The PDK used here is IHP SG13G2 with a modified .lib file: the timing, capacitance and power values were changed, while the .lef, .gds and wire RC files are unchanged. All results below are for the modified .lib, and differ from what the original PDK gives.

--- src/rtl/jp_scanner_if.sv ---
// Pin- and result-side bundle of the joypad scanner.
// master = scanner, slave = pads plus the result consumer.
interface jp_scanner_if #(
  parameter int NUM_PORTS = 2,
  parameter int NUM_BITS  = 8
);
  logic                          poll_req;
  logic [NUM_PORTS-1:0]          jp_data_in;
  logic                          jp_latch_out;
  logic [NUM_PORTS-1:0]          jp_clk_out;
  logic [NUM_PORTS*NUM_BITS-1:0] buttons_out;
  logic [NUM_PORTS-1:0]          connected_out;
  logic                          valid_out;
  logic                          busy_out;

  modport master (
    input  poll_req, jp_data_in,
    output jp_latch_out, jp_clk_out, buttons_out, connected_out, valid_out, busy_out
  );
  modport slave (
    output poll_req, jp_data_in,
    input  jp_latch_out, jp_clk_out, buttons_out, connected_out, valid_out, busy_out
  );
endinterface

--- src/rtl/jp_scanner.sv ---
// N-port serial joypad scanner: shared latch, per-port shift clocks,
// 2-flop data sync, signature-based connect detection, optional auto-poll.
module jp_scanner_lane #(
  parameter int NUM_BITS = 8,
  parameter int SIG_BITS = 1,
  parameter int IDX_W    = 4
) (
  input  logic                clk_in,
  input  logic                rst_n,
  input  logic                data_raw,
  input  logic                sample_en,
  input  logic                publish,
  input  logic [IDX_W-1:0]    idx,
  output logic                connected,
  output logic [NUM_BITS-1:0] buttons
);
  localparam int TOT = NUM_BITS + SIG_BITS;

  logic [1:0]     sync;
  logic [TOT-1:0] samples;
  logic           det;

  always_ff @(posedge clk_in) begin
    if (!rst_n) begin
      sync      <= '1;
      samples   <= '0;
      connected <= 1'b0;
      buttons   <= '0;
    end else begin
      sync <= {sync[0], data_raw};
      for (int b = 0; b < TOT; b++)
        if (sample_en && idx == b[IDX_W-1:0]) samples[b] <= sync[1];
      // pads drive low for pressed; a missing pad never reports presses
      if (publish) begin
        connected <= det;
        buttons   <= det ? ~samples[NUM_BITS-1:0] : '0;
      end
    end
  end

  if (SIG_BITS > 0) begin : g_sig
    assign det = &samples[TOT-1:NUM_BITS];
  end else begin : g_any
    assign det = |samples[NUM_BITS-1:0];
  end
endmodule

module jp_scanner #(
  parameter int NUM_PORTS   = 2,
  parameter int NUM_BITS    = 8,
  parameter int SIG_BITS    = 1,
  parameter int HALF_PERIOD = 6,
  parameter int AUTO_POLL   = 0,
  parameter int POLL_PERIOD = 416667
) (
  input logic        clk_in,
  input logic        rst_n,
  jp_scanner_if.master bus
);
  localparam int TOT   = NUM_BITS + SIG_BITS;
  localparam int IDX_W = (TOT > 1) ? $clog2(TOT) : 1;
  localparam int CNT_W = $clog2(2 * HALF_PERIOD);
  localparam int PW    = (POLL_PERIOD > 1) ? $clog2(POLL_PERIOD) : 1;
  localparam logic [CNT_W-1:0] LATCH_LAST = CNT_W'(2 * HALF_PERIOD - 1);
  localparam logic [CNT_W-1:0] HALF_LAST  = CNT_W'(HALF_PERIOD - 1);
  localparam logic [IDX_W-1:0] IDX_LAST   = IDX_W'(TOT - 1);

  typedef enum logic [2:0] {IDLE, LATCH, LOW, HIGH, DONE} state_t;

  state_t                            state, state_nx;
  logic [CNT_W-1:0]                  cnt, cnt_nx;
  logic [IDX_W-1:0]                  idx, idx_nx;
  logic                              sample_en, publish, auto_trig;
  logic [NUM_PORTS-1:0][NUM_BITS-1:0] btn;
  logic [NUM_PORTS-1:0]              conn;

  if (AUTO_POLL != 0) begin : g_auto
    logic [PW-1:0] poll_cnt;
    always_ff @(posedge clk_in) begin
      if (!rst_n || poll_cnt == PW'(POLL_PERIOD - 1)) poll_cnt <= '0;
      else                                             poll_cnt <= poll_cnt + 1'b1;
    end
    assign auto_trig = (poll_cnt == PW'(POLL_PERIOD - 1));
  end else begin : g_manual
    assign auto_trig = 1'b0;
  end

  always_ff @(posedge clk_in) begin
    if (!rst_n) begin
      state <= IDLE;
      cnt   <= '0;
      idx   <= '0;
    end else begin
      state <= state_nx;
      cnt   <= cnt_nx;
      idx   <= idx_nx;
    end
  end

  always_comb begin
    state_nx  = state;
    cnt_nx    = cnt;
    idx_nx    = idx;
    sample_en = 1'b0;
    publish   = 1'b0;
    case (state)
      IDLE:
        if (bus.poll_req || auto_trig) begin
          state_nx = LATCH;
          cnt_nx   = '0;
        end
      LATCH:
        if (cnt == LATCH_LAST) begin
          state_nx = LOW;
          cnt_nx   = '0;
          idx_nx   = '0;
        end else cnt_nx = cnt + 1'b1;
      LOW:
        if (cnt == HALF_LAST) begin
          sample_en = 1'b1;
          state_nx  = HIGH;
          cnt_nx    = '0;
        end else cnt_nx = cnt + 1'b1;
      // results are registered on entry to DONE so they line up with valid_out
      HIGH:
        if (cnt == HALF_LAST) begin
          cnt_nx = '0;
          if (idx == IDX_LAST) begin
            state_nx = DONE;
            publish  = 1'b1;
          end else begin
            idx_nx   = idx + 1'b1;
            state_nx = LOW;
          end
        end else cnt_nx = cnt + 1'b1;
      DONE:    state_nx = IDLE;
      default: state_nx = IDLE;
    endcase
  end

  for (genvar p = 0; p < NUM_PORTS; p++) begin : g_lane
    jp_scanner_lane #(.NUM_BITS(NUM_BITS), .SIG_BITS(SIG_BITS), .IDX_W(IDX_W)) u_lane (
      .clk_in    (clk_in),
      .rst_n     (rst_n),
      .data_raw  (bus.jp_data_in[p]),
      .sample_en (sample_en),
      .publish   (publish),
      .idx       (idx),
      .connected (conn[p]),
      .buttons   (btn[p])
    );
  end

  assign bus.jp_latch_out  = (state == LATCH);
  assign bus.jp_clk_out    = {NUM_PORTS{state != LOW}};
  assign bus.valid_out     = (state == DONE);
  assign bus.busy_out      = (state != IDLE);
  assign bus.buttons_out   = btn;
  assign bus.connected_out = conn;
endmodule

--- src/flat_wrapper.sv ---
// flat-port wrapper written by rule: the top's interface ports become plain ports
module jp_scanner_flat 
#(
  parameter int NUM_PORTS   = 2,
  parameter int NUM_BITS    = 8,
  parameter int SIG_BITS    = 1,
  parameter int HALF_PERIOD = 6,
  parameter int AUTO_POLL   = 0,
  parameter int POLL_PERIOD = 416667
)
  (clk_in, rst_n, bus_poll_req, bus_jp_data_in, bus_jp_latch_out, bus_jp_clk_out, bus_buttons_out, bus_connected_out, bus_valid_out, bus_busy_out);
  jp_scanner_if #(.NUM_PORTS(NUM_PORTS), .NUM_BITS(NUM_BITS)) bus_i ();
  input logic clk_in;
  input logic rst_n;
  input wire logic [$bits(bus_i.poll_req)-1:0] bus_poll_req;
  input wire logic [$bits(bus_i.jp_data_in)-1:0] bus_jp_data_in;
  output wire logic [$bits(bus_i.jp_latch_out)-1:0] bus_jp_latch_out;
  output wire logic [$bits(bus_i.jp_clk_out)-1:0] bus_jp_clk_out;
  output wire logic [$bits(bus_i.buttons_out)-1:0] bus_buttons_out;
  output wire logic [$bits(bus_i.connected_out)-1:0] bus_connected_out;
  output wire logic [$bits(bus_i.valid_out)-1:0] bus_valid_out;
  output wire logic [$bits(bus_i.busy_out)-1:0] bus_busy_out;
  assign bus_i.poll_req = bus_poll_req;
  assign bus_i.jp_data_in = bus_jp_data_in;
  assign bus_jp_latch_out = bus_i.jp_latch_out;
  assign bus_jp_clk_out = bus_i.jp_clk_out;
  assign bus_buttons_out = bus_i.buttons_out;
  assign bus_connected_out = bus_i.connected_out;
  assign bus_valid_out = bus_i.valid_out;
  assign bus_busy_out = bus_i.busy_out;
  jp_scanner #(.NUM_PORTS(NUM_PORTS), .NUM_BITS(NUM_BITS), .SIG_BITS(SIG_BITS), .HALF_PERIOD(HALF_PERIOD), .AUTO_POLL(AUTO_POLL), .POLL_PERIOD(POLL_PERIOD)) u_core (.clk_in(clk_in), .rst_n(rst_n), .bus(bus_i));
endmodule
--- config.mk ---
export PLATFORM = ihp-sg13g2
export DESIGN_NAME = jp_scanner_flat
export DESIGN_NICKNAME = d
export VERILOG_FILES = /design/src/rtl/jp_scanner_if.sv /design/src/rtl/jp_scanner.sv /design/src/flat_wrapper.sv
export SDC_FILE = /design/constraint.sdc
export NUM_CORES = 1
export LEC_CHECK = 0
export BUFFER_PORTS_ARGS = -buffer_cell sg13g2_buf_2
export CAP_MARGIN = 20
export CORE_MARGIN = 20
export CORE_UTILIZATION = 38
export DETAILED_ROUTE_END_ITERATION = 8
export LIB_FILES = /design/modified/sg13g2_stdcell_typ_1p20V_25C.lib
export PLACE_DENSITY = 0.62
export SYNTH_ARGS = -nofsm -noshare
export SYNTH_HDL_FRONTEND = slang
export SYNTH_SLANG_ARGS = --single-unit
--- constraint.sdc ---
create_clock -name clk_in -period 2.35 [get_ports clk_in]
set_clock_uncertainty 0.2 [all_clocks]
set_input_delay 0.3525 -clock clk_in [delete_from_list [all_inputs] [get_ports clk_in]]
set_output_delay 0.3525 -clock clk_in [all_outputs]
set_load 0.005 [all_outputs]
--- ihp-sg13g2_excerpts/config.mk ---
# Excerpt of ihp-sg13g2/config.mk
# The design's config.mk overrides what is set with ?=.
export DONT_USE_CELLS += \
sg13g2_lgcp_1 \
sg13g2_sighold \
sg13g2_slgcp_1 \
sg13g2_dfrbp_2
export CORE_MARGIN ?= 17.5
export PLACE_DENSITY ?= 0.65
export MIN_ROUTING_LAYER    ?= Metal2
export MAX_ROUTING_LAYER    ?= Metal5
--- ihp-sg13g2_excerpts/tech.lef ---
# Excerpt of ihp-sg13g2/lef/sg13g2_tech.lef
LAYER Metal2
  TYPE ROUTING ;
  DIRECTION VERTICAL ;
  PITCH 0.48 ;
  WIDTH 0.20 ;
END Metal2
LAYER Metal3
  TYPE ROUTING ;
  DIRECTION HORIZONTAL ;
  PITCH 0.42 ;
  WIDTH 0.20 ;
END Metal3
LAYER Metal4
  TYPE ROUTING ;
  DIRECTION VERTICAL ;
  PITCH 0.48 ;
  WIDTH 0.20 ;
END Metal4
LAYER Metal5
  TYPE ROUTING ;
  DIRECTION HORIZONTAL ;
  PITCH 0.42 ;
  WIDTH 0.20 ;
END Metal5
# Excerpt of ihp-sg13g2/lef/sg13g2_stdcell.lef
SITE CoreSite
  CLASS CORE ;
  SIZE 0.48 BY 3.78 ;
END CoreSite
--- ihp-sg13g2_excerpts/setRC.tcl ---
# Excerpt of ihp-sg13g2/setRC.tcl
# kohm/um and pF/um, for estimates until the routed wires are extracted.
set_layer_rc -layer Metal2 -resistance 2.53519E-03 -capacitance 1.69121E-04
set_layer_rc -layer Metal3 -resistance 1.54329E-03 -capacitance 1.82832E-04
set_layer_rc -layer Metal4 -resistance 6.31424E-04 -capacitance 1.66454E-04
set_layer_rc -layer Metal5 -resistance 6.84051E-04 -capacitance 8.57431E-05
set_wire_rc -signal -resistance 2.07259E-03 -capacitance 1.73072E-04
set_wire_rc -clock -resistance 2.48603E-03 -capacitance 1.44812E-04
--- ihp-sg13g2_excerpts/modified/cells.lib ---
/* modified .lib: these are not the original PDK's values */
/* Excerpt of the modified library that the flow read. Cells: for some kinds of gate, the type with
   the most instances after synthesis of the first run. It also covers part of the worst setup path
   after synthesis of the first run. Delay tables are given for some arcs of that path, cut to the
   rows and columns near its slews and loads. Where several tables fit an arc's edges, the slowest
   sets its delay; tables that set no delay on this path are left out. The other tables are samples,
   cut to their first index points. Everything else is left out. */
/* /design/modified/sg13g2_stdcell_typ_1p20V_25C.lib (modified) */
library (sg13g2_stdcell_typ_1p20V_25C) {
  delay_model : table_lookup;
  capacitive_load_unit (1,pf);
  leakage_power_unit : "1pW";
  time_unit : "1ns";
  voltage_unit : "1V";
  nom_voltage : 1.2;
  power_lut_template (POWER_7x7ds1) {
    variable_1 : input_transition_time;
    variable_2 : total_output_net_capacitance;
  }
  lu_table_template (TIMING_DELAY_7x7ds1) {
    variable_1 : input_net_transition;
    variable_2 : total_output_net_capacitance;
  }
  power_lut_template (passive_POWER_7x1ds1) {
    variable_1 : input_transition_time;
  }
  cell (sg13g2_a21oi_1) {
    area : 9.072;
    cell_leakage_power : 128.214;
    pin (Y) {
      direction : "output";
      function : "!((A1*A2)+B1)";
      timing () {
        related_pin : "A1";
        timing_sense : negative_unate;
        timing_type : combinational;
        cell_rise (TIMING_DELAY_7x7ds1) {
          index_1 ("0.0186, 0.0966");
          index_2 ("0.001, 0.0234");
          values ( \
            "0.0394046, 0.150111", \
            "0.0610242, 0.177376" \
          );
        }
      }
    }
    pin (A1) {
      direction : "input";
      capacitance : 0.00406879;
    }
    pin (A2) {
      direction : "input";
      capacitance : 0.00411681;
    }
    pin (B1) {
      direction : "input";
      capacitance : 0.00388569;
    }
  }
  cell (sg13g2_and2_1) {
    area : 9.072;
    cell_leakage_power : 200.911;
    pin (X) {
      direction : "output";
      function : "(A*B)";
      timing () {
        related_pin : "A";
        timing_sense : positive_unate;
        timing_type : combinational;
        cell_rise (TIMING_DELAY_7x7ds1) {
          index_1 ("0.0186, 0.0966");
          index_2 ("0.001, 0.0234");
          values ( \
            "0.0967943, 0.19722", \
            "0.143791, 0.245638" \
          );
        }
      }
      internal_power () {
        related_pin : "B";
        rise_power (POWER_7x7ds1) {
          index_1 ("0.0186, 0.0966, 0.174");
          index_2 ("0.001, 0.0234, 0.039");
          values ( \
            "0.00834359, 0.00877333, 0.00877584", \
            "0.00808036, 0.00846505, 0.00856791", \
            "0.00803241, 0.00835308, 0.00839019" \
          );
        }
      }
    }
    pin (A) {
      direction : "input";
      capacitance : 0.00343246;
    }
    pin (B) {
      direction : "input";
      capacitance : 0.00342376;
    }
  }
  cell (sg13g2_buf_1) {
    area : 7.2576;
    cell_leakage_power : 136.793;
    pin (X) {
      direction : "output";
      function : "A";
      timing () {
        related_pin : "A";
        timing_sense : positive_unate;
        timing_type : combinational;
        cell_rise (TIMING_DELAY_7x7ds1) {
          index_1 ("0.0186, 0.0966");
          index_2 ("0.001, 0.0234");
          values ( \
            "0.0457248, 0.10609", \
            "0.0763364, 0.13729" \
          );
        }
      }
    }
    pin (A) {
      direction : "input";
      capacitance : 0.00242183;
    }
  }
  cell (sg13g2_dfrbpq_1) {
    area : 48.9888;
    cell_leakage_power : 510.516;
    pin (Q) {
      direction : "output";
      function : "IQ";
      timing () {
        related_pin : "CLK";
        timing_sense : non_unate;
        timing_type : rising_edge;
        cell_rise (TIMING_DELAY_7x7ds1) {
          index_1 ("0.0186, 0.0966");
          index_2 ("0.0234, 0.039");
          values ( \
            "0.316825, 0.378767", \
            "0.371374, 0.433482" \
          );
        }
      }
    }
    pin (CLK) {
      direction : "input";
      capacitance : 0.00279738;
      internal_power () {
        rise_power (passive_POWER_7x1ds1) {
          index_1 ("0.0186, 0.0966");
          values ( \
            "0.00938978, 0.00906142" \
          );
        }
      }
    }
    pin (D) {
      direction : "input";
      capacitance : 0.00143382;
    }
    pin (RESET_B) {
      direction : "input";
      capacitance : 0.00513753;
    }
    ff (IQ,IQN) {
      clear : "RESET_B'";
      clocked_on : "CLK";
      next_state : "D";
    }
  }
  cell (sg13g2_inv_1) {
    area : 5.4432;
    cell_leakage_power : 60.4831;
    pin (Y) {
      direction : "output";
      function : "!(A)";
      timing () {
        related_pin : "A";
        timing_sense : negative_unate;
        timing_type : combinational;
        cell_rise (TIMING_DELAY_7x7ds1) {
          index_1 ("0.0186, 0.0966");
          index_2 ("0.001, 0.0234, 0.039");
          values ( \
            "0.0197421, 0.081501, 0.123012", \
            "0.0382401, 0.122284, 0.165448" \
          );
        }
      }
    }
    pin (A) {
      direction : "input";
      capacitance : 0.00289612;
    }
  }
  cell (sg13g2_mux2_1) {
    area : 18.144;
    cell_leakage_power : 197.071;
    pin (X) {
      direction : "output";
      function : "(!S*A0)+(S*A1)";
      timing () {
        related_pin : "S";
        timing_sense : negative_unate;
        timing_type : combinational;
        when : "(A0 * !A1)";
        cell_fall (TIMING_DELAY_7x7ds1) {
          index_1 ("0.0966, 0.174, 0.3294");
          index_2 ("0.001, 0.0234");
          values ( \
            "0.245949, 0.340336", \
            "0.27637, 0.370589", \
            "0.320008, 0.414361" \
          );
        }
      }
      internal_power () {
        related_pin : "S";
        rise_power (POWER_7x7ds1) {
          index_1 ("0.0186, 0.0966, 0.174");
          index_2 ("0.001, 0.0234, 0.039");
          values ( \
            "0.00989368, 0.0103085, 0.0103385", \
            "0.00979412, 0.0101879, 0.0102516", \
            "0.00976011, 0.0100768, 0.0101439" \
          );
        }
      }
    }
    pin (A0) {
      direction : "input";
      capacitance : 0.00283616;
    }
    pin (A1) {
      direction : "input";
      capacitance : 0.0029423;
    }
    pin (S) {
      direction : "input";
      capacitance : 0.00515132;
    }
  }
  cell (sg13g2_nand2_2) {
    area : 10.8864;
    pin (Y) {
      direction : "output";
      function : "!(A*B)";
      timing () {
        related_pin : "B";
        timing_sense : negative_unate;
        timing_type : combinational;
        cell_fall (TIMING_DELAY_7x7ds1) {
          index_1 ("0.3294, 0.6408");
          index_2 ("0.001, 0.0468");
          values ( \
            "0.117167, 0.339691", \
            "0.14626, 0.448203" \
          );
        }
      }
    }
    pin (A) {
      direction : "input";
      capacitance : 0.00698952;
    }
    pin (B) {
      direction : "input";
      capacitance : 0.00714141;
    }
  }
  cell (sg13g2_nand2b_1) {
    area : 9.072;
    cell_leakage_power : 173.634;
    pin (Y) {
      direction : "output";
      function : "!(!A_N*B)";
    }
    pin (A_N) {
      direction : "input";
      capacitance : 0.00280272;
    }
    pin (B) {
      direction : "input";
      capacitance : 0.00378171;
    }
  }
  cell (sg13g2_nand2b_2) {
    area : 14.5152;
    pin (Y) {
      direction : "output";
      function : "!(!A_N*B)";
      timing () {
        related_pin : "B";
        timing_sense : negative_unate;
        timing_type : combinational;
        cell_fall (TIMING_DELAY_7x7ds1) {
          index_1 ("0.0186, 0.0966, 0.174, 0.3294");
          index_2 ("0.001, 0.0468");
          values ( \
            "0.0368453, 0.172989", \
            "0.0650549, 0.228304", \
            "0.0807262, 0.276382", \
            "0.101994, 0.352021" \
          );
        }
      }
    }
    pin (A_N) {
      direction : "input";
      capacitance : 0.0027496;
    }
    pin (B) {
      direction : "input";
      capacitance : 0.00701958;
    }
  }
  cell (sg13g2_nor2b_1) {
    area : 9.072;
    cell_leakage_power : 98.9961;
    pin (Y) {
      direction : "output";
      function : "!(A+!B_N)";
    }
    pin (A) {
      direction : "input";
      capacitance : 0.00324506;
    }
    pin (B_N) {
      direction : "input";
      capacitance : 0.00251518;
    }
  }
  cell (sg13g2_nor4_2) {
    area : 21.7728;
    pin (Y) {
      direction : "output";
      function : "!(A+B+C+D)";
      timing () {
        related_pin : "C";
        timing_sense : negative_unate;
        timing_type : combinational;
        cell_rise (TIMING_DELAY_7x7ds1) {
          index_1 ("0.0186, 0.0966, 0.174");
          index_2 ("0.001, 0.0468, 0.078");
          values ( \
            "0.139064, 0.557089, 0.837441", \
            "0.175051, 0.596796, 0.877996", \
            "0.199242, 0.633714, 0.915277" \
          );
        }
      }
      timing () {
        related_pin : "D";
        timing_sense : negative_unate;
        timing_type : combinational;
        cell_rise (TIMING_DELAY_7x7ds1) {
          index_1 ("0.0966, 0.174");
          index_2 ("0.001, 0.0468");
          values ( \
            "0.131537, 0.555607", \
            "0.158703, 0.597111" \
          );
        }
      }
    }
    pin (A) {
      direction : "input";
      capacitance : 0.00639236;
    }
    pin (B) {
      direction : "input";
      capacitance : 0.00634605;
    }
    pin (C) {
      direction : "input";
      capacitance : 0.00629599;
    }
    pin (D) {
      direction : "input";
      capacitance : 0.00614271;
    }
  }
  cell (sg13g2_o21ai_1) {
    area : 9.072;
    cell_leakage_power : 102.578;
    pin (Y) {
      direction : "output";
      function : "!((A1+A2)*B1)";
      timing () {
        related_pin : "A1";
        timing_sense : negative_unate;
        timing_type : combinational;
        cell_rise (TIMING_DELAY_7x7ds1) {
          index_1 ("0.0186, 0.0966, 0.174");
          index_2 ("0.001, 0.0234");
          values ( \
            "0.0842203, 0.28177", \
            "0.120139, 0.3226", \
            "0.143494, 0.357544" \
          );
        }
      }
    }
    pin (A1) {
      direction : "input";
      capacitance : 0.00428187;
    }
    pin (A2) {
      direction : "input";
      capacitance : 0.00424256;
    }
    pin (B1) {
      direction : "input";
      capacitance : 0.00407623;
    }
  }
  cell (sg13g2_or4_2) {
    area : 16.3296;
    cell_leakage_power : 144.572;
    pin (X) {
      direction : "output";
      function : "(A+B+C+D)";
      timing () {
        related_pin : "A";
        timing_sense : positive_unate;
        timing_type : combinational;
        cell_rise (TIMING_DELAY_7x7ds1) {
          index_1 ("0.0186, 0.0966");
          index_2 ("0.001, 0.0468");
          values ( \
            "0.0707206, 0.139537", \
            "0.11202, 0.181064" \
          );
        }
      }
    }
    pin (A) {
      direction : "input";
      capacitance : 0.00251656;
    }
    pin (B) {
      direction : "input";
      capacitance : 0.00244523;
    }
    pin (C) {
      direction : "input";
      capacitance : 0.00241423;
    }
    pin (D) {
      direction : "input";
      capacitance : 0.0023305;
    }
  }
  cell (sg13g2_tiehi) {
    area : 7.2576;
    cell_leakage_power : 90.0025;
    pin (L_HI) {
      direction : "output";
      function : "1";
    }
  }
  cell (sg13g2_xor2_1) {
    area : 14.5152;
    cell_leakage_power : 205.147;
    pin (X) {
      direction : "output";
      function : "(A^B)";
      timing () {
        related_pin : "A";
        timing_sense : non_unate;
        timing_type : combinational;
        cell_rise (TIMING_DELAY_7x7ds1) {
          index_1 ("0.0186, 0.0966, 0.174");
          index_2 ("0.001, 0.0234");
          values ( \
            "0.0557899, 0.181134", \
            "0.0829726, 0.212579", \
            "0.0996075, 0.239048" \
          );
        }
      }
    }
    pin (A) {
      direction : "input";
      capacitance : 0.00660706;
    }
    pin (B) {
      direction : "input";
      capacitance : 0.00590595;
    }
  }
}
The following results are with the modified .lib, not the original.
The excerpt's cells in the synthesized netlist of the first run
Cells by type
  dfrbpq_1: number 51, area of all instances 2498.4 sq um
  and2_1: number 40, area of all instances 362.9 sq um
  mux2_1: number 37, area of all instances 671.3 sq um
  nor2b_1: number 23, area of all instances 208.7 sq um
  buf_1: number 11, area of all instances 79.8 sq um
  o21ai_1: number 9, area of all instances 81.6 sq um
  nand2b_1: number 8, area of all instances 72.6 sq um
  a21oi_1: number 6, area of all instances 54.4 sq um
  inv_1: number 6, area of all instances 32.7 sq um
  nor4_2: number 2, area of all instances 43.5 sq um
  nand2b_2: number 2, area of all instances 29.0 sq um
  or4_2: number 1, area of all instances 16.3 sq um
  xor2_1: number 1, area of all instances 14.5 sq um
  nand2_2: number 1, area of all instances 10.9 sq um
  tiehi: number 1, area of all instances 7.3 sq um
  other types (15): number 55, area of all instances 546.1 sq um
  all cells: number 254, area of all instances 4730.1 sq um

Cell delays on the worst setup path before layout of the first run
Ideal clock, no wire load.
Launch
  path type: register to register
  launch clock arrival: 0.0000 ns
Arc by arc
  dfrbpq_1: timing arc CLK -> Q, edges rise -> rise, input slew 0.0000 ns, load 0.0262 pF, arc delay 0.3149 ns, arrival at the output 0.3149 ns
  nand2b_2: timing arc B -> Y, edges rise -> fall, input slew 0.1635 ns, load 0.0216 pF, arc delay 0.1647 ns, arrival at the output 0.4796 ns
  nor4_2: timing arc C -> Y, edges fall -> rise, input slew 0.1309 ns, load 0.0231 pF, arc delay 0.3922 ns, arrival at the output 0.8718 ns
  nand2_2: timing arc B -> Y, edges rise -> fall, input slew 0.3914 ns, load 0.0211 pF, arc delay 0.2276 ns, arrival at the output 1.0995 ns
  nor4_2: timing arc D -> Y, edges fall -> rise, input slew 0.1584 ns, load 0.0104 pF, arc delay 0.2426 ns, arrival at the output 1.3420 ns
  mux2_1: timing arc S -> X, edges rise -> fall, input slew 0.2470 ns, load 0.0014 pF, arc delay 0.2987 ns, arrival at the output 1.6408 ns
At the end point
  data arrival time: 1.6408 ns
  required time: 1.9682 ns
  slack: 0.3274 ns

The following results are with the modified .lib, not the original.
==> out/metrics.yaml, run 1 <==
pwr:
  p_switching_w: 0.0002294
  peakVddDrop_mv: 3.582
  clkPwrFrac_pct: 21.7
  p_per_area_nw_per_um2: 241.1
  p_leak_nw: 603.6
  combPwrFrac_pct: 3.3
  internal_power_w: 0.001101
  seq_power_share_pct: 75.0
  switching_share_pct: 17.24
grt:
  grt_pass1_wl_um: 11670
  antenna_found_initial: 0
  grt_pass1_vias: 1940
  grt_max_degree: 9
  overflow: 0
  track_usage_pct: 4.405
route:
  drtPass1Iterations: 4
  drc: 0
  avgViaCountPerCell: 5.144
  routed.top_layer: "Metal4"
  ant_nets: 0
  wl_um: 7064
  drt_iter0_drc: 39
  vias: 1816
  wl_per_cell_um: 20.01
  wl_metal3_um: 3210
  wl_metal2_um: 3798
  wl_metal4_um: 56
synthesis:
  synth_area_leader_cell: "dfrbpq_1"
  synth_commonest_cells: "dfrbpq_1, and2_1, mux2_1"
  synth_cells: 254
  yosysSeqAreaShare_pct: 52.82
  ys_types: 30
  synth_most_common_cell: "dfrbpq_1"
  synth_seq_cells: 51
  synth-main-ff-cell: "dfrbpq_1"
  synth_top_area_share_pct: 52.82
  ys_top_cells_by_area: "dfrbpq_1, mux2_1, and2_1"
  syn-cell-area_um2: 4730
  synth.avg_cell_area_um2: 18.62
  synth_warnings: 1
floorplan:
  taps: 0
  io_pins: 28
  dieArea_um2: 22970
  die_h_um: 151.6
  core_um2: 11790
  placementRows: 28
  initial_core_util_pct: 40.13
  die_w_um: 151.6
sta:
  finalSetupTns_ns: 0
  relSlewSlack_pct: 84.39
  fmax_mhz: 475.1
  layout_min_cycle_time_ns: 2.105
  timing.hold.ws_ns: 0.1234
  drv_fanout: 0
  rsz0062_at_grt: "false"
  finalHoldViolCount: 0
  setup_viol_count_final: 0
  min_period_over_period_pct: 89.57
  worstMarginPinSlew_ns: 0.3914
  slew_viol_final: 0
  postLayoutSetupSlackWorst_ns: 0.2451
clock_tree:
  htreeDepth: 3
  holdBufCountCts: 0
  insertion_delay_ns: 0.22
  postCtsSetupBuffers: 0
  clock_path_buffers: 2
  cts_tree: "done"
  clk_pin_slew_ns: 0.05
  numCtsBuffers: 9
  clock-sinks: 51
  cts_resized: 0
  cts_root_buffer: "buf_4"
setup_path:
  path_max_fanout: 7
  path_buf_inv: 2
  crit_arrival_ns: 1.96
  required_ns: 2.20
  slowest_delay_ns: 0.37
  cpMaxStageDelayCell: "dfrbpq_1"
  path_cells: "nand2b_2 > or3_2 > nor3_1 > buf_2 > buf_1 > mux2_1 > and2_1"
  critPathKind: "reg -> reg"
  start_kind: "flip-flop"
  cp_top_family: "simple AND/OR/NAND/NOR gates"
  end_kind: "flip-flop"
final_layout:
  nFillCells: 725
  nets: 355
  synthToLayoutAreaGrowth_pct: 16.69
  drive_above_1_share_pct: 13.03
  seq_area_um2: 2498
  multi_input_area_um2: 2047
  n_antenna_cell: 0
run_status:
  outcome: "finished clean"
place:
  port_buffers: 27
  place_ws_ns: 0.2487
  post-dp-hpwl_um: 5592
  place_congestion: 0.4938
flow_run:
  drv_cap: 0
hold_path:
  hold_path.class: "in -> reg"
==> state kept, by name, summed over array words and instances, names as in the netlist <==
name                            cells
u_core.state                        3
u_core.g_lane.u_lane.connected      2
u_core.idx                          4
u_core.g_lane.u_lane.sync           4
u_core.g_lane.u_lane.samples       18
u_core.g_lane.u_lane.buttons       16
u_core.cnt                          4
==> layout make-up <==
type | instances | share of cell area (%)
flip-flops and latches | 51 | 45.27
repair buffers | 50 | 7.495
multi-input cells | 181 | 37.08
tie cells | 51 | 6.706
clock inverters | 5 | 0.4931
clock buffers | 9 | 2.367
inverters | 6 | 0.5917
==> kinds of logic after synthesis <==
logic type / after synthesis / share of synthesized area [%]
and+or+nand+nor: 126 / 25.43
DFF: 51 / 52.82
muxes: 37 / 14.19
buffers and inverters: 21 / 3.759
AOI/OAI and AO/OA: 17 / 3.336
xor gates and xnor gates: 1 / 0.3069
other: 1 / 0.1534
==> layer usage <==
layer | global-route usage (%) | vias up
Metal1 | - | 1043
Metal5 | 0 | -
Metal4 | 0 | 0
Metal3 | 7.263 | 13
Metal2 | 10.76 | 760
==> through the flow <==
step	instances	cell area (µm²)	utilization, %	power, W
detailed placement	339	5362	45.49	0.001055
floorplan	304	5093	-	0.001042
finish	353	5519	46.83	0.001331
CTS	353	5519	46.83	0.001344
global placement	339	5362	45.49	0.001055
global route	353	5519	46.83	0.001383
==> cells in the final DEF (no fill, tap or decap), drive strengths merged <==
cell     n
dfrbpq  51
and3     1
nand2b  10
nand4    7
nor2    10
or4      1
xor2     1
inv     11
and2    40
nand3b   1
or2      1
a21oi    6
nand3    7
mux2    37
or3      2
nand2    9
tiehi   51
nor3    10
nor4     4
a22oi    2
o21ai    9
buf     59
nor2b   23
==> worst paths after layout <==
kind,start,to,slack [ns],cells after the start
setup / recovery,u_core.cnt[0],u_core.g_lane[1].u_lane.buttons[2],0.25,7
hold / removal,bus_jp_data_in[0],u_core.g_lane[0].u_lane.sync[0],0.12,2
setup reg to reg,u_core.cnt[0],u_core.g_lane[1].u_lane.buttons[2],0.25,7
hold reg to reg,u_core.g_lane[0].u_lane.sync[0],u_core.g_lane[0].u_lane.sync[1],0.20,1
==> worst reg2reg max path, stage by stage, from the launching register on <==
cell,delay (ns)
dfrbpq_1,0.37
nand2b_2,0.19
or3_2,0.23
nor3_1,0.19
buf_2,0.17
buf_1,0.18
mux2_1,0.29
and2_1,0.12
==> power groups by stage <==
| stage | sequential (W) | combinational, W | clock [W] |
|---|---|---|---|
| CTS | 0.000997 | 0.0000436 | 0.000303 |
| detailed placement | 0.00101 | 0.0000435 | 0 |
| floorplan | 0.00101 | 0.0000320 | 0 |
| global placement | 0.00101 | 0.0000436 | 0 |
| global route | 0.000996 | 0.0000514 | 0.000335 |
| finish | 0.000998 | 0.0000446 | 0.000288 |
(Power assumes the default switching activity.)
==> run 2, diff against run 1 <==
- SETUP_SLACK_MARGIN: unset -> 0.4
The following results are with the modified .lib, not the original.
==> out/metrics.yaml, run 2 (same netlist as run 1, synthesis figures left out) <==
sta:
  setup_viol_count_final: 0  # unchanged
  fmax_mhz: 531.4  # was 475.1 MHz
  drv_fanout: 0  # unchanged
  rsz0062_at_grt: "false"  # unchanged
  relSlewSlack_pct: 85.37  # was 84.39%
  worstMarginPinSlew_ns: 0.3669  # was 0.3914 ns
  finalHoldViolCount: 0  # unchanged
  layout_min_cycle_time_ns: 1.882  # was 2.105 ns
  min_period_over_period_pct: 80.08  # was 89.57%
  slew_viol_final: 0  # unchanged
  finalSetupTns_ns: 0  # unchanged
route:
  vias: 1888  # was 1816
  drtPass1Iterations: 4  # unchanged
  wl_metal4_um: 123  # was 56 µm
  wl_metal3_um: 3166  # was 3210 µm
  wl_metal2_um: 4118  # was 3798 µm
  wl_um: 7418  # was 7064 µm
  wl_per_cell_um: 20.21  # was 20.01 µm
  routed.top_layer: "Metal5"  # was Metal4
  ant_nets: 0  # unchanged
  drc: 0  # unchanged
  avgViaCountPerCell: 5.144  # about the same
  drt_iter0_drc: 91  # was 39
pwr:
  p_leak_nw: 592.3  # was 603.6 nW
  peakVddDrop_mv: 4.906  # was 3.582 mV
  p_per_area_nw_per_um2: 237.0  # was 241.1 nW/µm²
grt:
  grt_max_degree: 9  # unchanged
  grt_pass1_wl_um: 11660  # was 11670 µm
  grt_pass1_vias: 1959  # was 1940
  antenna_found_initial: 0  # unchanged
  overflow: 0  # unchanged
  track_usage_pct: 4.413  # was 4.405%
final_layout:
  top_regs: "u_core.g_lane.u_lane.samples x18, u_core.g_lane.u_lane.buttons x16"  # unchanged
  final_cell_mix: "tiehi, dfrbpq_1, and2_1"  # was dfrbpq_1, tiehi, and2_1
  n_antenna_cell: 0  # unchanged
  synthToLayoutAreaGrowth_pct: 19.72  # was 16.69%
  nFillCells: 712  # was 725
  drive_above_1_share_pct: 17.17  # was 13.03%
  largest_register_ffs: 18  # unchanged
  seq_area_um2: 2515  # was 2498 µm²
  layout_commonest_cell: "tiehi"
  nets: 367  # was 355
  multi_input_area_um2: 2065  # was 2047 µm²
  top_register: "u_core.g_lane.u_lane.samples"  # unchanged
  final_util_pct: 48.05  # was 46.83%
hold_path:
  hold_path.class: "in -> reg"  # unchanged
place:
  place_congestion: 0.4899  # was 0.4938
  post-dp-hpwl_um: 5708  # was 5592 µm
  port_buffers: 27  # unchanged
clock_tree:
  insertion_delay_ns: 0.22  # about the same
  clk_pin_slew_ns: 0.05  # about the same
  htreeDepth: 3  # unchanged
  cts_root_buffer: "buf_4"  # unchanged
  clock-sinks: 51  # unchanged
  cts_tree: "done"  # unchanged
  numCtsBuffers: 9  # unchanged
  clock_path_buffers: 2  # unchanged
  holdBufCountCts: 0  # unchanged
run_status:
  outcome: "finished clean"  # unchanged
setup_path:
  path_max_fanout: 5  # was 7
  critPathKind: "reg -> reg"  # unchanged
  required_ns: 2.19  # was 2.20 ns
  crit_arrival_ns: 1.73  # was 1.96 ns
  start_kind: "flip-flop"  # unchanged
  end_kind: "flip-flop"  # unchanged
floorplan:
  taps: 0  # unchanged
  die_h_um: 151.6  # unchanged
  placementRows: 28  # unchanged
  core_um2: 11790  # unchanged
  die_w_um: 151.6  # unchanged
  dieArea_um2: 22970  # unchanged
  initial_core_util_pct: 40.13  # unchanged
  io_pins: 28  # unchanged
flow_run:
  drv_cap: 0  # unchanged
## run 2: per-stage QoR
| stage | instance area (µm²) | worst slack, ns | std cells | hold slack (ns) | total power [W] |
|---|---|---|---|---|---|
| after floorplan | 5097 | 0.3658 | 304 | 0.1670 | 0.001043 |
| after global placement | 5352 | 0.3080 | 337 | 0.1764 | 0.001054 |
| after detailed placement | 5352 | 0.3031 | 337 | 0.1784 | 0.001054 |
| after CTS | 5599 | 0.4006 | 361 | 0.1200 | 0.001354 |
| after global routing | 5663 | 0.3817 | 367 | 0.1104 | 0.001390 |
| final | 5663 | 0.4680 | 367 | 0.1279 | 0.001342 |
## run 2: where the power goes
part	internal [W]	switching (W)
registers	0.000996	0.00000369
clock network	0.000102	0.000195
logic	0.0000109	0.0000337
## run 2: final timing paths
path,startpoint,end,slack (ns),cells past startpoint
max,u_core.cnt[3],u_core.g_lane[1].u_lane.samples[2],0.47,7
min,bus_jp_data_in[1],u_core.g_lane[1].u_lane.sync[0],0.13,2
max reg2reg,u_core.cnt[3],u_core.g_lane[1].u_lane.samples[2],0.47,7
min reg2reg,u_core.g_lane[0].u_lane.sync[0],u_core.g_lane[0].u_lane.sync[1],0.19,1
## run 2: routing by layer
layer / global-route usage, % / vias up
Metal3: 7.158 / 43
Metal1: - / 1065
Metal5: 0 / -
Metal2: 10.94 / 778
Metal4: 0 / 2
## run 2: area by class of cell
class	count	share of cell area (%)
Clock inverter	5	0.4806
Timing Repair Buffer	62	8.971
Tie cell	51	6.536
Inverter	6	0.5767
Multi-Input combinational cell	181	36.46
Clock buffer	11	2.563
Sequential cell	51	44.41
## run 2: critical path, stage by stage (launching register included)
cell      delay (ns)
dfrbpq_2        0.28
nand2b_2        0.17
nor4_2          0.21
buf_2           0.14
nand2_2         0.11
nor4_2          0.24
buf_2           0.13
mux2_1          0.22
## run 2: repair_timing
item | 4_1_cts | 5_1_grt
setup endpoints to repair | 26 | 32
setup buffers | 8 | 6
gates resized for setup | 6 | 7
pin swaps | 3 | 4
==> run 3, diff against run 2 <==
- clock period: 2.35 -> 1.9 ns (I/O delays scaled with it)
The following results are with the modified .lib, not the original.
==> out/metrics.yaml, run 3 (same netlist as run 1, synthesis figures left out) <==
sta:
  layout_min_cycle_time_ns: 1.875  # was 1.882 ns
  fmax_mhz: 533.3  # was 531.4 MHz
  rsz0062_at_grt: "true"  # was false
  relSlewSlack_pct: 89.85  # was 85.37%
  postLayoutSetupSlackWorst_ns: 0.02472  # was 0.4680 ns
  timing.hold.ws_ns: 0.05956  # was 0.1279 ns
  slew_viol_final: 0  # unchanged
  setup_viol_count_final: 0  # unchanged
  worstMarginPinSlew_ns: 0.2544  # was 0.3669 ns
  min_period_over_period_pct: 98.70  # was 80.08%
  drv_fanout: 0  # unchanged
  finalHoldViolCount: 0  # unchanged
final_layout:
  largest_register_ffs: 18  # unchanged
  nets: 403  # was 367
  top_register: "u_core.g_lane.u_lane.samples"  # unchanged
  n_antenna_cell: 0  # unchanged
  nFillCells: 649  # was 712
  top_regs: "u_core.g_lane.u_lane.samples x18, u_core.g_lane.u_lane.buttons x16"  # unchanged
  final_cell_mix: "tiehi, dfrbpq_1, buf_2"  # was tiehi, dfrbpq_1, and2_1
  final_area_um2: 6434  # was 5663 µm²
  synthToLayoutAreaGrowth_pct: 36.02  # was 19.72%
  final_util_pct: 54.59  # was 48.05%
  layout_commonest_cell: "tiehi"  # unchanged
  stdcell_count: 403  # was 367
  drive_above_1_share_pct: 26.05  # was 17.17%
setup_path:
  rr_worst_depth: 8  # was 7
  regToRegSetupSlack_ns: 0.02  # was 0.47 ns
  end_kind: "flip-flop"  # unchanged
  path_max_fanout: 4  # was 5
  slowest_delay_ns: 0.27  # was 0.28 ns
  crit_arrival_ns: 1.72  # was 1.73 ns
  path_cells: "nand2b_2 > nor4_2 > buf_2 > buf_8 > nand4_1 > buf_2 > mux2_1 > and2_1"  # was nand2b_2 > nor4_2 > buf_2 > nand2_2 > nor4_2 > buf_2 > mux2_1
  path_common_cell: "buf_2"
  required_ns: 1.74  # was 2.19 ns
  critPathKind: "reg -> reg"  # unchanged
  cpMaxStageDelayCell: "dfrbpq_2"  # unchanged
  rr_startpoint: "u_core.cnt[3]"  # unchanged
  start_kind: "flip-flop"  # unchanged
  r2r_end: "u_core.g_lane[0].u_lane.samples[5]"  # was u_core.g_lane[1].u_lane.samples[2]
clock_tree:
  insertion_delay_ns: 0.22  # about the same
  htreeDepth: 3  # unchanged
  holdBufCountCts: 0  # unchanged
  cts_tree: "done"  # unchanged
  numCtsBuffers: 9  # unchanged
  cts_root_buffer: "buf_4"  # unchanged
  clk_pin_slew_ns: 0.05  # about the same
  clock-sinks: 51  # unchanged
  clock_path_buffers: 2  # unchanged
grt:
  antenna_found_initial: 0  # unchanged
  grt_pass1_vias: 2209  # was 1959
  overflow: 0  # unchanged
  track_usage_pct: 5.064  # was 4.413%
  grt_pass1_wl_um: 13390  # was 11660 µm
  grt_max_degree: 9  # unchanged
route:
  avgViaCountPerCell: 5.288  # was 5.144
  wl_metal3_um: 3622  # was 3166 µm
  drt_iter0_drc: 155  # was 91
  wl_per_cell_um: 21.43  # was 20.21 µm
  ant_nets: 0  # unchanged
  drc: 0  # unchanged
  drtPass1Iterations: 4  # unchanged
  wl_metal2_um: 4641  # was 4118 µm
  wl_metal4_um: 372  # was 123 µm
  wl_um: 8637  # was 7418 µm
  vias: 2131  # was 1888
floorplan:
  core_um2: 11790  # unchanged
  dieArea_um2: 22970  # unchanged
  die_h_um: 151.6  # unchanged
  taps: 0  # unchanged
  placementRows: 28  # unchanged
  io_pins: 28  # unchanged
  die_w_um: 151.6  # unchanged
  initial_core_util_pct: 40.13  # unchanged
pwr:
  peakVddDrop_mv: 3.072  # was 4.906 mV
  p_leak_nw: 544.1  # was 592.3 nW
  p_per_area_nw_per_um2: 262.6  # was 237.0 nW/µm²
flow_run:
  drv_cap: 0  # unchanged
place:
  post-dp-hpwl_um: 6032  # was 5708 µm
  place_area_um2: 5543  # was 5352 µm²
  place_congestion: 0.4893  # was 0.4899
  placed_cells: 357  # was 337
  place_ws_ns: 0.01078  # was 0.3031 ns
  port_buffers: 27  # unchanged
run_status:
  outcome: "finished clean"  # unchanged
hold_path:
  hold_path.class: "in -> reg"  # unchanged
  holdPathStages: 2  # unchanged
  worstHoldEndpoint: "u_core.g_lane[0].u_lane.sync[0]"  # was u_core.g_lane[1].u_lane.sync[0]
  hp-start: "bus_jp_data_in[0]"  # was bus_jp_data_in[1]
[run 3: layer usage]
metal   global-route usage, %  vias to the layer above  part of all wire (%)
Metal5                      0                        -                     0
Metal4                      0                        0                   4.3
Metal3                  7.892                       76                    42
Metal2                  12.97                      911                    54
Metal1                      -                     1144                     -
[run 3: worst max path at each step]
stage                        from                                 end  slack [ns]  cells past startpoint
floorplan           u_core.cnt[1]  u_core.g_lane[0].u_lane.samples[2]       -0.07                      5
global placement    u_core.cnt[1]  u_core.g_lane[1].u_lane.buttons[5]        0.03                      8
detailed placement  u_core.cnt[3]  u_core.g_lane[0].u_lane.samples[7]        0.01                      5
CTS                 u_core.cnt[3]  u_core.g_lane[1].u_lane.samples[2]         0.1                      8
global route        u_core.cnt[3]  u_core.g_lane[0].u_lane.samples[5]       -0.08                      8
finish              u_core.cnt[3]  u_core.g_lane[0].u_lane.samples[5]        0.02                      8
[run 3: power breakdown]
part / total (W) / internal (W) / switching, W
registers: 0.00123 / 0.00123 / 0.00000287
clock network: 0.000373 / 0.000126 / 0.000247
logic: 0.0000828 / 0.0000289 / 0.0000539
total: 0.00169 / 0.00139 / 0.000303
[run 3: final cells by class]
class	count	area, µm²	share of cell area [%]
Sequential cell	51	2509	39.00
Multi-Input combinational cell	181	2146	33.36
Timing Repair Buffer	98	1185	18.42
Tie cell	51	370.1	5.753
Clock buffer	11	145.2	2.256
Inverter	6	50.80	0.7896
Clock inverter	5	27.22	0.4230
[run 3: critical path, delay by kind of cell (launching register included)]
kind          cells  cell delay (ns)
simple gates      4             0.69
buf+inv           3             0.34
flops             1             0.27
mux               1             0.19
[run 3: timing repair]
action                                  in CTS  in global routing
cloned                                       0                  0
pin swaps                                   14                 15
endpoints found under the setup margin      48                 51
gates resized for setup                     34                 33
setup buffers                               22                  8
[run 3: per-stage QoR]
stage               power, W  TNS, ns
floorplan           0.001290  -0.2790
global placement    0.001307        0
detailed placement  0.001307        0
CTS                 0.001690        0
global route        0.001751  -0.5103
finish              0.001689        0
